==> src/rtl/morse_receiver_pkg.sv <==
// morse_receiver_pkg: letter patterns, codes and FSM states shared by the Morse receiver
package morse_receiver_pkg;

    localparam int FRAME_BITS = 16;

    typedef enum logic [1:0] {S_IDLE, S_ALIGN, S_SAMPLE, S_DECODE} state_t;

    // Index is the 3-bit letter code (0=I .. 7=P); MSB is the first unit on air.
    localparam logic [7:0][FRAME_BITS-1:0] PATTERNS = {
        16'hBBA0, 16'hEEE0, 16'hE800, 16'hEE00,
        16'hBA80, 16'hEB80, 16'hBBB8, 16'hA000
    };

    // Returns {hit, code}; hit=0 when the frame matches no letter.
    function automatic logic [3:0] decode_frame(input logic [FRAME_BITS-1:0] f);
        decode_frame = 4'b0;
        for (int i = 0; i < 8; i++)
            if (f == PATTERNS[i]) decode_frame = {1'b1, 3'(i)};
    endfunction

endpackage

==> src/rtl/morse_sync.sv <==
// morse_sync: two-flop synchronizer with rise detector for the asynchronous Morse line
module morse_sync (
    input  logic clock,
    input  logic reset,
    input  logic morse_in,
    output logic sync,
    output logic rise
);

    logic meta, prev;
    logic [1:0] fill;

    // prev is held high until the pipeline holds real samples, so a line
    // that is already high at reset release is never seen as a rise.
    always_ff @(posedge clock or negedge reset) begin
        if (!reset) begin
            meta <= 1'b0;
            sync <= 1'b0;
            prev <= 1'b1;
            fill <= 2'b0;
        end else begin
            meta <= morse_in;
            sync <= meta;
            fill <= {fill[0], 1'b1};
            prev <= fill[1] ? sync : 1'b1;
        end
    end

    assign rise = fill[1] & sync & ~prev;

endmodule

==> src/rtl/morse_receiver.sv <==
// morse_receiver: mid-unit sampler and 16-unit frame decoder for letters I..P
module morse_receiver
    import morse_receiver_pkg::*;
#(
    parameter int UNIT_CYCLES = 25_000_000
) (
    input  logic       clock,
    input  logic       reset,
    input  logic       morse_in,
    output logic [2:0] letter,
    output logic       valid,
    output logic       error,
    output logic       busy
);

    localparam int CW = $clog2(UNIT_CYCLES);
    localparam logic [CW-1:0] HALF = CW'(UNIT_CYCLES / 2 - 1);
    localparam logic [CW-1:0] FULL = CW'(UNIT_CYCLES - 1);

    state_t state, state_nx;
    logic [CW-1:0] cnt, cnt_nx;
    logic [FRAME_BITS-1:0] frame, frame_nx;
    logic [4:0] bit_cnt, bit_cnt_nx;
    logic [2:0] letter_nx;
    logic valid_nx, error_nx, sync, rise, tick;
    logic [3:0] hit;

    morse_sync u_sync (
        .clock   (clock),
        .reset   (reset),
        .morse_in(morse_in),
        .sync    (sync),
        .rise    (rise)
    );

    assign tick = (cnt == '0);
    assign hit  = decode_frame(frame);
    assign busy = (state != S_IDLE);

    always_comb begin
        state_nx   = state;
        cnt_nx     = cnt;
        frame_nx   = frame;
        bit_cnt_nx = bit_cnt;
        letter_nx  = letter;
        valid_nx   = 1'b0;
        error_nx   = 1'b0;
        case (state)
            S_IDLE: begin
                if (rise) begin
                    cnt_nx   = HALF;
                    state_nx = S_ALIGN;
                end
            end
            S_ALIGN: begin
                if (!tick) cnt_nx = cnt - 1'b1;
                else if (!sync) state_nx = S_IDLE;
                else begin
                    frame_nx   = FRAME_BITS'(1);
                    bit_cnt_nx = 5'd1;
                    cnt_nx     = FULL;
                    state_nx   = S_SAMPLE;
                end
            end
            S_SAMPLE: begin
                if (!tick) cnt_nx = cnt - 1'b1;
                else begin
                    frame_nx   = {frame[FRAME_BITS-2:0], sync};
                    bit_cnt_nx = bit_cnt + 5'd1;
                    cnt_nx     = FULL;
                    state_nx   = (bit_cnt == 5'(FRAME_BITS - 1)) ? S_DECODE : S_SAMPLE;
                end
            end
            S_DECODE: begin
                state_nx  = S_IDLE;
                valid_nx  = hit[3];
                error_nx  = ~hit[3];
                letter_nx = hit[3] ? hit[2:0] : letter;
            end
            default: state_nx = S_IDLE;
        endcase
    end

    always_ff @(posedge clock or negedge reset) begin
        if (!reset) begin
            state   <= S_IDLE;
            cnt     <= '0;
            frame   <= '0;
            bit_cnt <= 5'd0;
            letter  <= 3'd0;
            valid   <= 1'b0;
            error   <= 1'b0;
        end else begin
            state   <= state_nx;
            cnt     <= cnt_nx;
            frame   <= frame_nx;
            bit_cnt <= bit_cnt_nx;
            letter  <= letter_nx;
            valid   <= valid_nx;
            error   <= error_nx;
        end
    end

endmodule

==> config.mk <==
export PLATFORM = asap7
export DESIGN_NAME = morse_receiver
export DESIGN_NICKNAME = d
export VERILOG_FILES = /design/src/rtl/morse_receiver_pkg.sv /design/src/rtl/morse_sync.sv /design/src/rtl/morse_receiver.sv
export SDC_FILE = /design/constraint.sdc
export NUM_CORES = 1
export LEC_CHECK = 0
export ABC_AREA = 1
export BUFFER_PORTS_ARGS = -buffer_cell BUFx4_ASAP7_75t_R
export CAP_MARGIN = 20
export CORE_UTILIZATION = 68
export CORNER = TC
export CTS_CLUSTER_DIAMETER = 25
export DETAILED_ROUTE_END_ITERATION = 12
export PLACE_DENSITY = 0.88
export SLEW_MARGIN = 20
export SYNTH_ARGS = -nofsm -noshare
export SYNTH_HDL_FRONTEND = slang
export SYNTH_SLANG_ARGS = --single-unit
export TNS_END_PERCENT = 50
==> constraint.sdc <==
# times in ps, capacitances in fF
create_clock -name clock -period 610 [get_ports clock]
set_input_delay 91.5 -clock clock [delete_from_list [all_inputs] [get_ports clock]]
set_output_delay 91.5 -clock clock [all_outputs]
set_load 2 [all_outputs]
Yosys cells after proc, flatten, opt, wreduce, memory -nomap -nowiden --
Cells that the tools add are included.
Storage, ports and cells: word-level logic and storage cells 73, bits in registers 58, output and inout bits 6
Cells by class: reductions and logical operators 9, equality and inequality tests 17, bitwise operators 4, $add $sub $neg 2, muxes and demuxes 30
Operators with widths (number):
- 16-bit equality test (second input constant) | 8
- 25-bit two-way mux | 4
- 25-bit one-hot mux with 3 select lines | 1
- 16-bit two-way mux | 3
- 4-bit two-way mux | 8
- 16-bit one-hot mux with 2 select lines | 1
- 25-bit logical NOT | 1
- 25-bit by 1-bit subtractor with 25-bit output (second input constant) | 1
- 5-bit two-way mux | 3
- 5-bit one-hot mux with 2 select lines | 1
- 2-bit two-way mux | 4
- 2-bit one-hot mux with 4 select lines | 1
- 2-bit != test (second input constant) | 3
- 3-bit AND reduction | 2
- 5-bit by 1-bit adder with 5-bit output (second input constant) | 1
- 5-bit by 4-bit equality test with 1-bit output (second input constant) | 1
- 2-bit equality test (second input constant) | 2
- 1-bit two-way mux | 4
- 4-bit AND reduction | 1
- 2-bit nonzero test | 2
- 3-bit by 2-bit != test with 1-bit output (second input constant) | 1
- 3-bit nonzero test | 1
- 1-bit bitwise AND | 2
- 2-bit by 1-bit equality test with 1-bit output (second input constant) | 1
- 4 further kinds | 5

Depth between registers and ports, before layout --
Gate-level depths: netlist of run 1.
depth after elaboration 11, depth in mapped cells 12, mapped depth without buffers 11

Modules after synthesis --
Synthesis of run 1 repeated with hierarchy kept, for this count alone.
Unflattened totals: cell total of the unflattened synthesis 472, area, all modules 60.959 µm²
By module, submodules not included:
- morse_receiver | cells each 460, times used 1, area each 58.466 µm²
- morse_sync | cells each 12, times used 1, area each 2.493 µm²

Worst setup path before layout of run 1 --
Ideal clock, no wire load.
path type flip-flop to flip-flop, start point register cnt[0], end point register frame[7], arrival time 336.2 ps, path buffers 1, period minus slack after synthesis 364.0 ps, stages on the path, launching flop included 11, required time 582.1 ps, setup slack 246.0 ps, cells stage by stage DFFASRHQNx1 > NAND2x2 > NOR2x2 > NAND2x2 > NOR2x2 > NAND2x2 > NOR2x2 > NAND2x2 > NOR2x2 > BUFx6f > OAI22x1
On the way: longest elaborated chain between the ends 3, elaborated cells on any way between the ends 4, those cells by class eq/ne: 2; reduce/logical: 2
RTL lines:
- start: declaration | RTL line morse_receiver.sv:21 | logic [CW-1:0] cnt, cnt_nx;
- start signal: assignment | RTL line morse_receiver.sv:95 | cnt <= cnt_nx;
- 25-bit logical NOT * | RTL line morse_receiver.sv:36 | assign tick = (cnt == '0);
- 2-bit != test (no line)
- 4-bit AND reduction (no line) *
- end signal: assignment | RTL line morse_receiver.sv:96 | frame <= frame_nx;
- end: declaration | RTL line morse_receiver.sv:22 | logic [FRAME_BITS-1:0] frame, frame_nx;
Every way passes the cells marked *; elsewhere a longest branch is shown, timed or not. A chain may end at the register's enable or synchronous reset.

Worst setup path in the final report of run 1 --
start point register cnt[0], end point register cnt[10]
On the way: longest elaborated chain between the ends 3, elaborated cells on any way between the ends 7, those cells by class add/sub: 1; eq/ne: 1; mux: 3; reduce/logical: 2
RTL lines:
- 25-bit by 1-bit subtractor with 25-bit output or 25-bit logical NOT (tied branches) | RTL line morse_receiver.sv:56, morse_receiver.sv:66, morse_receiver.sv:36
- 25-bit two-way mux, or another cell as far along | RTL line morse_receiver.sv:66 | if (!tick) cnt_nx = cnt - 1'b1;
- 25-bit one-hot mux with 3 select lines or 3-bit AND reduction (tied branches)
Several ways; a longest one is shown, not always the timed one.

==> results of run 1 <==
==> power breakdown <==
| part | total [W] | internal [W] | switching [W] |
|---|---|---|---|
| combinational | 0.000177 | 0.0000687 | 0.000109 |
| clock | 0.0000982 | 0.0000563 | 0.0000419 |
| sequential | 0.000145 | 0.000117 | 0.0000281 |
==> cells in the final DEF (no fill, tap or decap), types with 3 or more instances in the layout <==
| master | instances |
|---|---|
| NAND2x1 | 78 |
| BUFx10 | 6 |
| XOR2x2 | 10 |
| OAI21x1 | 36 |
| NOR2x1 | 66 |
| AND2x2 | 18 |
| OR4x1 | 4 |
| AO21x1 | 14 |
| BUFx2 | 9 |
| NOR3x1 | 3 |
| OR3x1 | 8 |
| AND3x1 | 11 |
| NAND3x1 | 9 |
| NAND2x2 | 7 |
| OAI22x1 | 21 |
| NOR2x2 | 5 |
| DFFASRHQNx1 | 58 |
| TIEHIx1 | 59 |
| INVx1 | 60 |
| AOI21x1 | 14 |
| BUFx4 | 8 |
| OA21x2 | 4 |
==> final cells by class <==
class | instances | area [um2] | share of cell area, %
multi-input combinational | 312 | 32.6 | 50.4
timing repair buffer | 8 | 0.816 | 1.26
inverter | 61 | 2.68 | 4.16
clock inverter | 1 | 0.0729 | 0.113
tap | 68 | 1.98 | 3.07
clock buffer | 15 | 1.88 | 2.91
sequential | 58 | 22.0 | 34.1
tie | 59 | 2.58 | 4.00
==> cells by family (layout without fill, tap and decap cells) <==
group	count (synthesis)	after routing	share of synthesized area [%]
buffers and inverters	71	85	6.56
DFF	58	58	37.6
AOI/OAI and AO/OA	90	90	18.3
xor gates and xnor gates	11	11	3.02
other	1	59	0.0749
and+or+nand+nor	211	211	34.4
==> flip-flops by register name, indices dropped and copies added, names as in the netlist <==
| name | cells |
|---|---|
| cnt | 25 |
| frame | 16 |
| bit_cnt | 5 |
| letter | 3 |
| state | 2 |
| u_sync.fill | 2 |
| error | 1 |
| u_sync.meta | 1 |
| u_sync.prev | 1 |
| u_sync.sync | 1 |
| valid | 1 |
==> per-layer routing <==
metal  track usage, %  vias up  part of all wire [%]  wire, um
M5               1.81        0                   1.3        12
M2               23.1     2088                    38       342
M4               2.07       16                    10        91
M3               18.2      206                    50       452
M1                  -     1483                     -         -
M7                  0        -                     0         0
M6                  0        0                     0         0
==> through the flow <==
step / instance area, um2 / setup WS, ps / instances / utilization (%) / total power (W)
after floorplan: 61.0 / 246 / 500 / - / 0.000312
after global placement: 62.6 / 207 / 566 / 73.9 / 0.000321
after detailed placement: 62.6 / 201 / 566 / 73.9 / 0.000325
after CTS: 64.6 / 199 / 582 / 76.2 / 0.000420
after global routing: 64.6 / 175 / 582 / 76.2 / 0.000435
final: 64.6 / 190 / 582 / 76.2 / 0.000420
==> final timing paths <==
path	startpoint	endpoint	slack, ps	cells past startpoint
max	cnt[0]	cnt[10]	190	10
min	morse_in	u_sync.meta	36	1
max reg2reg	cnt[0]	cnt[10]	190	10
min reg2reg	u_sync.fill[0]	u_sync.fill[1]	47	1
max in group asynchronous	reset	u_sync.prev	487	1
min in group asynchronous	reset	letter[0]	45	1
==> qor.csv, run 1 <==
metric,value,unit
Die ar.,127,um2
setup tns final,0,ps
Longest Clk Path Bufs,2,
RSZ-0062 raised after global routing,false,
crit path capture type,flip-flop,
DIE HEIGHT,11.3,um
Synth top area share,37.6,%
first-pass GRT wire length,1520,um
CTS root buf,BUFx2,
CP max stage delay,83,ps
CTS tree,built,
Post-CTS Hold Fix Bufs,0,
most common cell in the netlist,NAND2x1,
CP Data Required Time,653,ps
worst hold path class,input port to flip-flop,
Initial Utilization,68.9,%
Worst-Skew Late Latency,60,ps
"delay-heaviest family, CP",simple AND/OR/NAND/NOR gates,
# Post-CTS Setup Buffers,0,
Power Dens Cells,6510,mW/mm2
floorplan row count,34,
worst-margin pin slew,156,ps
Die Width,11.3,um
Rel. slew slack,51.1,%
Clock Sinks,58,
Clock Skews,6.04,ps
min Tclk post-route,420,ps
run status,completed,
"FFs w/ async S/R, synth",100,%
"Seq/Total Area, Yosys",37.6,%
residual DRC count,0,
post-route ant nets,0,
initial DRC count,68,
DRT Pass-1 Iters,3,
post-detail-place hpwl,699,um
Setup-failing EPs final,0,
routed vias/inst,6.52,
Ant. Diodes,0,
MaxCap Viol Count,0,
area grow syn2layout,10.5,%
IO buf count,8,
mapped cell area,58.4,um2
vias in the first global route,3427,
global-route usage over all layers,9.22,%
Main synth FF type,DFFASRHQNx1,
drt total wl,898,um
# resized after CTS,0,
Final Hold Fails,0,
hold slack,35.9,ps
Vias,3793,
share of layout cells above drive strength 1,14.0,%
"top cells by count, synth","78 x NAND2x1, 66 x NOR2x1, 60 x INVx1",
CP max stage cell,DFFASRHQNx1,
worst setup path category,flip-flop to flip-flop,
period utilization,68.8,%
kind of start point of the critical path,flip-flop,
largest net degree at the start of global routing,59,
Crit path top cell by count,NAND2x2,
"top cells by area, synth","DFFASRHQNx1 38%, NAND2x1 12%, NOR2x1 9.9%",
synth warn,1,
htree depth,3,
post-synth top area cell,DFFASRHQNx1,
f_max,2380,MHz
Leak,46.3,nW
worst path bufs/invs,0,
CTS Buf Count,9,
Mean Syn Cell Area,0.132,um2
Final Max Tran Viols,0,
data arrival time of the worst path,463,ps
final net count,512,
Yosys cell types,27,
FILL cells,417,
routability congestion estimate,0.564,
Cells after Synth,442,
worst vdd ir,2.82,mV
clock-pin slew on the worst setup and hold paths,29,ps
crit-path max FO,25,
crit-path cells,"NAND2x2, NOR2x2, NAND2x2, NOR2x2, NAND2x2, NOR2x2, NAND2x2, NAND2x2, AND2x2, NOR2x1",
DR WL/cell,1.54,um
# IOs,9,
Seq cells post-synth,58,
total grt overflow,0,
Core Area,84.8,um2
No activity file was read; power rests on OpenSTA's default activity.
==> run 2, diff against run 1 <==
Settings changed: CORE_UTILIZATION 68 to 63, PLACE_DENSITY 0.88 to 0.82.
Clock period 610 ps to 420 ps, I/O delays scaled along.
==> run 2 against run 1 <==
Against the previous run: utilization down 4.8 points; first-iteration DRC count up 57%; flip-flop and latch count unchanged; routed wire length up 0.22%; highest routed layer unchanged.
==> qor.csv, run 2 (synthesized netlist as in run 1, its figures left out) <==
metric,value,unit,change
Post-CTS Hold Fix Bufs,0,,unchanged
Leak,46.0,nW,was 46.3 nW
Vias,3761,,was 3793
largest net degree at the start of global routing,59,,unchanged
total grt overflow,0,,unchanged
Switching Fraction,45.5,%,was 42.5%
power share of the sequential group,36.1,%,was 34.5%
Clock Skews,6.20,ps,was 6.04 ps
vias in the first global route,3491,,was 3427
Power Dens Cells,9070,mW/mm2,was 6510 mW/mm2
Gate power share,44.7,%,was 42.2%
worst setup margin,23.0,ps,was 190 ps
Worst-Skew Late Latency,63,ps,was 60 ps
initial DRC count,107,,was 68
kind of start point of the critical path,flip-flop,,unchanged
drt total wl,900,um,was 898 um
RSZ-0062 raised after global routing,false,,unchanged
Final Max Tran Viols,0,,unchanged
data arrival time of the worst path,439,ps,was 463 ps
crit-path max FO,14,,was 25
CTS root buf,BUFx2,,unchanged
clock-pin slew on the worst setup and hold paths,34,ps,was 29 ps
final net count,516,,was 512
max FFs per register,25,,unchanged
IO buf count,8,,unchanged
Die Width,11.6,um,was 11.3 um
crit path capture type,flip-flop,,unchanged
run status,completed,,unchanged
post-route ant nets,0,,unchanged
CP max stage cell,DFFASRHQNx1,,unchanged
worst setup path category,flip-flop to flip-flop,,unchanged
"leading cell type in the layout, fill and taps excluded",NAND2x1,,unchanged
# resized after CTS,0,,unchanged
CP max stage delay,81,ps,was 83 ps
Clock Sinks,58,,unchanged
worst path bufs/invs,1,,was 0
crit-path cells,"NAND2x1, NOR2x1, NAND2x1, NOR2x1, NAND2x2, NOR2x2, NAND2x2, NAND2x2, BUFx3, OAI21x1",,"was NAND2x2, NOR2x2, NAND2x2, NOR2x2, NAND2x2, NOR2x2, NAND2x2, NAND2x2, AND2x2, NOR2x1"
Int Power,0.000319,W,was 0.000242 W
residual DRC count,0,,unchanged
floorplan row count,35,,was 34
global-route usage over all layers,8.78,%,was 9.22%
htree depth,3,,unchanged
DIE HEIGHT,11.6,um,was 11.3 um
MaxCap Viol Count,0,,unchanged
worst-margin pin slew,145,ps,was 156 ps
min Tclk post-route,397,ps,was 420 ps
Ant. Diodes,0,,unchanged
Top reg by flops,cnt,,unchanged
Core Area,90.3,um2,was 84.8 um2
top flop regs,"cnt x25, frame x16, bit_cnt x5",,unchanged
most frequent cells in the layout,"78 x NAND2x1, 66 x NOR2x1, 60 x INVx1, 59 x TIEHIx1, 58 x DFFASRHQNx1",,unchanged
Crit path top cell by count,NAND2x2,,unchanged
DRT Pass-1 Iters,3,,unchanged
first-pass GRT wire length,1580,um,was 1520 um
Clock power frac,19.2,%,was 23.4%
share of layout cells above drive strength 1,14.7,%,was 14.0%
Pwr Total,0.000585,W,was 0.000420 W
Longest Clk Path Bufs,2,,unchanged
# IOs,9,,unchanged
hold slack,15.3,ps,was 35.9 ps
worst vdd ir,4.45,mV,was 2.82 mV
Setup-failing EPs final,0,,unchanged
CTS Buf Count,9,,unchanged
Die ar.,135,um2,was 127 um2
routed vias/inst,6.40,,was 6.52
setup tns final,0,ps,unchanged
CP Data Required Time,462,ps,was 653 ps
f_max,2520,MHz,was 2380 MHz
Sw Pwr,0.000266,W,was 0.000179 W
Final Hold Fails,0,,unchanged
"delay-heaviest family, CP",simple AND/OR/NAND/NOR gates,,unchanged
CTS tree,built,,unchanged
post-detail-place hpwl,699,um,about the same
area grow syn2layout,10.4,%,was 10.5%
Initial Utilization,64.7,%,was 68.9%
routability congestion estimate,0.601,,was 0.564
# Post-CTS Setup Buffers,0,,unchanged
pre-CTS WS,25.5,ps,was 201 ps
DR WL/cell,1.53,um,was 1.54 um
period utilization,94.5,%,was 68.8%
worst hold path class,input port to asynchronous set/reset pin,,was input port to flip-flop
Rel. slew slack,54.7,%,was 51.1%
[run 2: worst reg2reg max path, stage by stage, from the launching register on]
cell and delay [ps]:
DFFASRHQNx1 81, NAND2x1 33, NOR2x1 32, NAND2x1 24
NOR2x1 24, NAND2x2 21, NOR2x2 29, NAND2x2 29
NAND2x2 35, BUFx3 49, OAI21x1 21
[run 2: cell type report]
cell class	instances	area, um2
Inverter	61	2.68
Clock inverter	5	0.423
Clock buffer	11	1.06
Tap cell	70	2.04
Timing Repair Buffer	12	1.15
Tie cell	59	2.58
Fill cell	488	25.8
Multi-Input combinational cell	312	32.6
Sequential cell	58	22.0
[run 2: final timing paths]
check / from / to / slack, ps / cells after the start
max: cnt[14] / cnt[1] / 23 / 10
min: reset / cnt[19] / 15 / 1
max reg2reg: cnt[14] / cnt[1] / 23 / 10
min reg2reg: u_sync.meta / u_sync.sync / 44 / 1
max in group asynchronous: reset / u_sync.prev / 324 / 1
min in group clock: morse_in / u_sync.meta / 19 / 2
[run 2: stage by stage]
step	instance area, um2	utilization, %	cells
5_1_grt	64.5	71.4	588
3_5_place_dp	62.9	69.7	571
3_3_place_gp	62.9	69.7	571
6_report	64.5	71.4	588
2_1_floorplan	61.0	-	500
4_1_cts	64.4	71.3	587
[run 2: per-layer routing]
layer,GRT usage (%),wire length [um]
M2,23.1,378
M3,16.1,416
M4,1.74,87
M5,2.36,17
M6,0,0
M7,0,0
[run 2: power groups by stage]
stage	logic [W]	clock network, W	registers [W]
5_1_grt	0.000275	0.000119	0.000214
3_3_place_gp	0.000257	0	0.000214
2_1_floorplan	0.000243	0	0.000210
4_1_cts	0.000261	0.000113	0.000211
3_5_place_dp	0.000260	0	0.000215
6_report	0.000261	0.000112	0.000211
==> run 3, diff against run 2 <==
Settings changed: BUFFER_PORTS_ARGS -buffer_cell BUFx4_ASAP7_75t_R to not set, CORE_UTILIZATION 63 to 64, DONT_BUFFER_PORTS set to 1, SKIP_CTS_REPAIR_TIMING set to 1.
==> run 3 against run 2 <==
Against the previous run: utilization is 0.16 points lower; sequential power hardly changed; clock power hardly changed; non-clock buffer count is 5 lower; critical endpoint is now cnt[20]; largest power group unchanged.
==> qor.csv, run 3 (synthesized netlist as in run 1, its figures left out) <==
metric,value,unit,change
run status,completed,,unchanged
total grt overflow,0,,unchanged
final core area utilization,71.2,%,was 71.4%
Gate power share,44.6,%,was 44.7%
f_max,2520,MHz,about the same
min Tclk post-route,397,ps,about the same
Rel. slew slack,65.9,%,was 54.7%
routability congestion estimate,0.526,,was 0.601
global-route usage over all layers,8.78,%,about the same
Final Max Tran Viols,0,,unchanged
Clock power frac,19.2,%,about the same
area grow syn2layout,9.51,%,was 10.4%
worst-margin pin slew,109,ps,was 145 ps
Multi-input gate area,32.6,um2,unchanged
share of layout cells above drive strength 1,13.8,%,was 14.7%
Clock Sinks,58,,unchanged
residual DRC count,0,,unchanged
post-detail-place hpwl,715,um,was 699 um
period utilization,94.6,%,was 94.5%
RSZ-0062 raised after global routing,false,,unchanged
Worst Hold End,u_sync.meta,,
Worst-Skew Late Latency,63,ps,about the same
"reg-to-reg slack, setup",23,ps,about the same
setup tns final,0,ps,unchanged
Leak,44.8,nW,was 46.0 nW
Initial Utilization,65.0,%,was 64.7%
floorplan row count,35,,unchanged
crit path capture type,flip-flop,,unchanged
clock-pin slew on the worst setup and hold paths,33,ps,was 34 ps
post-route ant nets,0,,unchanged
vias in the first global route,3504,,was 3491
Top reg by flops,cnt,,unchanged
routed vias/inst,6.30,,was 6.40
Longest Clk Path Bufs,2,,unchanged
reg2reg end,cnt[20],,was cnt[1]
final net count,511,,was 516
Die ar.,133,um2,was 135 um2
DIE HEIGHT,11.6,um,about the same
crit-path cells,"NAND2x2, NOR2x2, NAND2x2, NOR2x2, NAND2x2, NOR2x2, NAND2x2, NAND2x2, BUFx3, OAI21x1",,"was NAND2x1, NOR2x1, NAND2x1, NOR2x1, NAND2x2, NOR2x2, NAND2x2, NAND2x2, BUFx3, OAI21x1"
Power Dens Cells,9080,mW/mm2,was 9070 mW/mm2
cells on worst reg2reg path,10,,unchanged
CP Data Required Time,464,ps,was 462 ps
Sw Pwr,0.000265,W,was 0.000266 W
Final Hold Fails,0,,unchanged
Crit path top cell by count,NAND2x2,,unchanged
worst setup path category,flip-flop to flip-flop,,unchanged
kind of start point of the critical path,flip-flop,,unchanged
first-pass GRT wire length,1570,um,was 1580 um
power share of the sequential group,36.2,%,was 36.1%
DR WL/cell,1.56,um,was 1.53 um
"leading cell type in the layout, fill and taps excluded",NAND2x1,,unchanged
drt total wl,911,um,was 900 um
most frequent cells in the layout,"78 x NAND2x1, 66 x NOR2x1, 60 x INVx1, 59 x TIEHIx1, 58 x DFFASRHQNx1",,unchanged
CTS tree,built,,unchanged
crit-path max FO,16,,was 14
worst r2r src,cnt[0],,was cnt[14]
data arrival time of the worst path,441,ps,was 439 ps
CP max stage cell,DFFASRHQNx1,,unchanged
CP max stage delay,84,ps,was 81 ps
Clock Skews,7.35,ps,was 6.20 ps
largest net degree at the start of global routing,59,,unchanged
hold_sp,morse_in,,
DRT Pass-1 Iters,2,,was 3
Vias,3670,,was 3761
worst hold path class,input port to flip-flop,,was input port to asynchronous set/reset pin
Switching Fraction,45.7,%,was 45.5%
FILL cells,480,,was 488
worst vdd ir,3.01,mV,was 4.45 mV
hold path depth,2,,
CTS root buf,BUFx2,,unchanged
# IOs,9,,unchanged
htree depth,3,,unchanged
Core Area,89.8,um2,was 90.3 um2
MaxCap Viol Count,0,,unchanged
max FFs per register,25,,unchanged
Ant. Diodes,0,,unchanged
top flop regs,"cnt x25, frame x16, bit_cnt x5",,unchanged
register area,22.0,um2,unchanged
initial DRC count,46,,was 107
IO buf count,0,,was 8
Setup-failing EPs final,0,,unchanged
CTS Buf Count,9,,unchanged
Die Width,11.6,um,about the same
Int Power,0.000315,W,was 0.000319 W
run 3: changes by cell type in the layout (fill, tap and decap cells not counted), sizes merged:
cell	delta
BUF	-5
run 3: worst max-delay path by stage:
stage	slack, ps	depth (start not counted)	startpoint	to
floorplan	56	10	cnt[0]	frame[7]
global placement	33	10	cnt[0]	cnt[18]
CTS	24	10	cnt[0]	cnt[20]
detailed placement	23	10	cnt[0]	cnt[20]
finish	23	10	cnt[0]	cnt[20]
global route	8	10	cnt[0]	cnt[20]
run 3: power groups by stage:
stage | registers [W] | clock network, W | logic [W]
6_report | 0.000210 | 0.000111 | 0.000259
5_1_grt | 0.000213 | 0.000118 | 0.000272
4_1_cts | 0.000210 | 0.000113 | 0.000256
3_5_place_dp | 0.000215 | 0 | 0.000255
3_3_place_gp | 0.000214 | 0 | 0.000251
2_1_floorplan | 0.000210 | 0 | 0.000243
run 3: stage by stage:
| stage | hold WS, ps | area (um2) | cells | total power (W) | worst slack [ps] |
|---|---|---|---|---|---|
| after floorplan | 36.3 | 61.0 | 500 | 0.000453 | 56.0 |
| after global placement | 42.9 | 62.1 | 563 | 0.000465 | 32.8 |
| after detailed placement | 42.6 | 62.1 | 563 | 0.000470 | 23.4 |
| after CTS | -32.7 | 63.6 | 579 | 0.000579 | 23.8 |
| after global routing | 6.86 | 64.0 | 583 | 0.000603 | 8.50 |
| final | 12.1 | 64.0 | 583 | 0.000581 | 22.8 |
run 3: worst max-delay path: cells and delay by family, from the launching register on:
family                 cells  cell delay (ps)
AND/OR/NAND/NOR            8              224
flip-flops                 1               84
buffers and inverters      1               46
AO/OA/AOI/OAI              1               17
run 3: layout make-up:
type	count	area share, %
Clock inverter	5	0.684
Timing Repair Buffer	7	1.03
Tie cell	59	4.03
Sequential cell	58	34.4
Tap cell	70	3.19
Clock buffer	11	1.62
Inverter	61	4.19
Multi-Input combinational cell	312	50.9
run 3: routing by layer:
layer | global-route usage, % | wire (um)
M2 | 17.9 | 321
M3 | 20.7 | 528
M4 | 1.87 | 49
M5 | 1.79 | 12
M6 | 0 | 0
M7 | 0 | 0
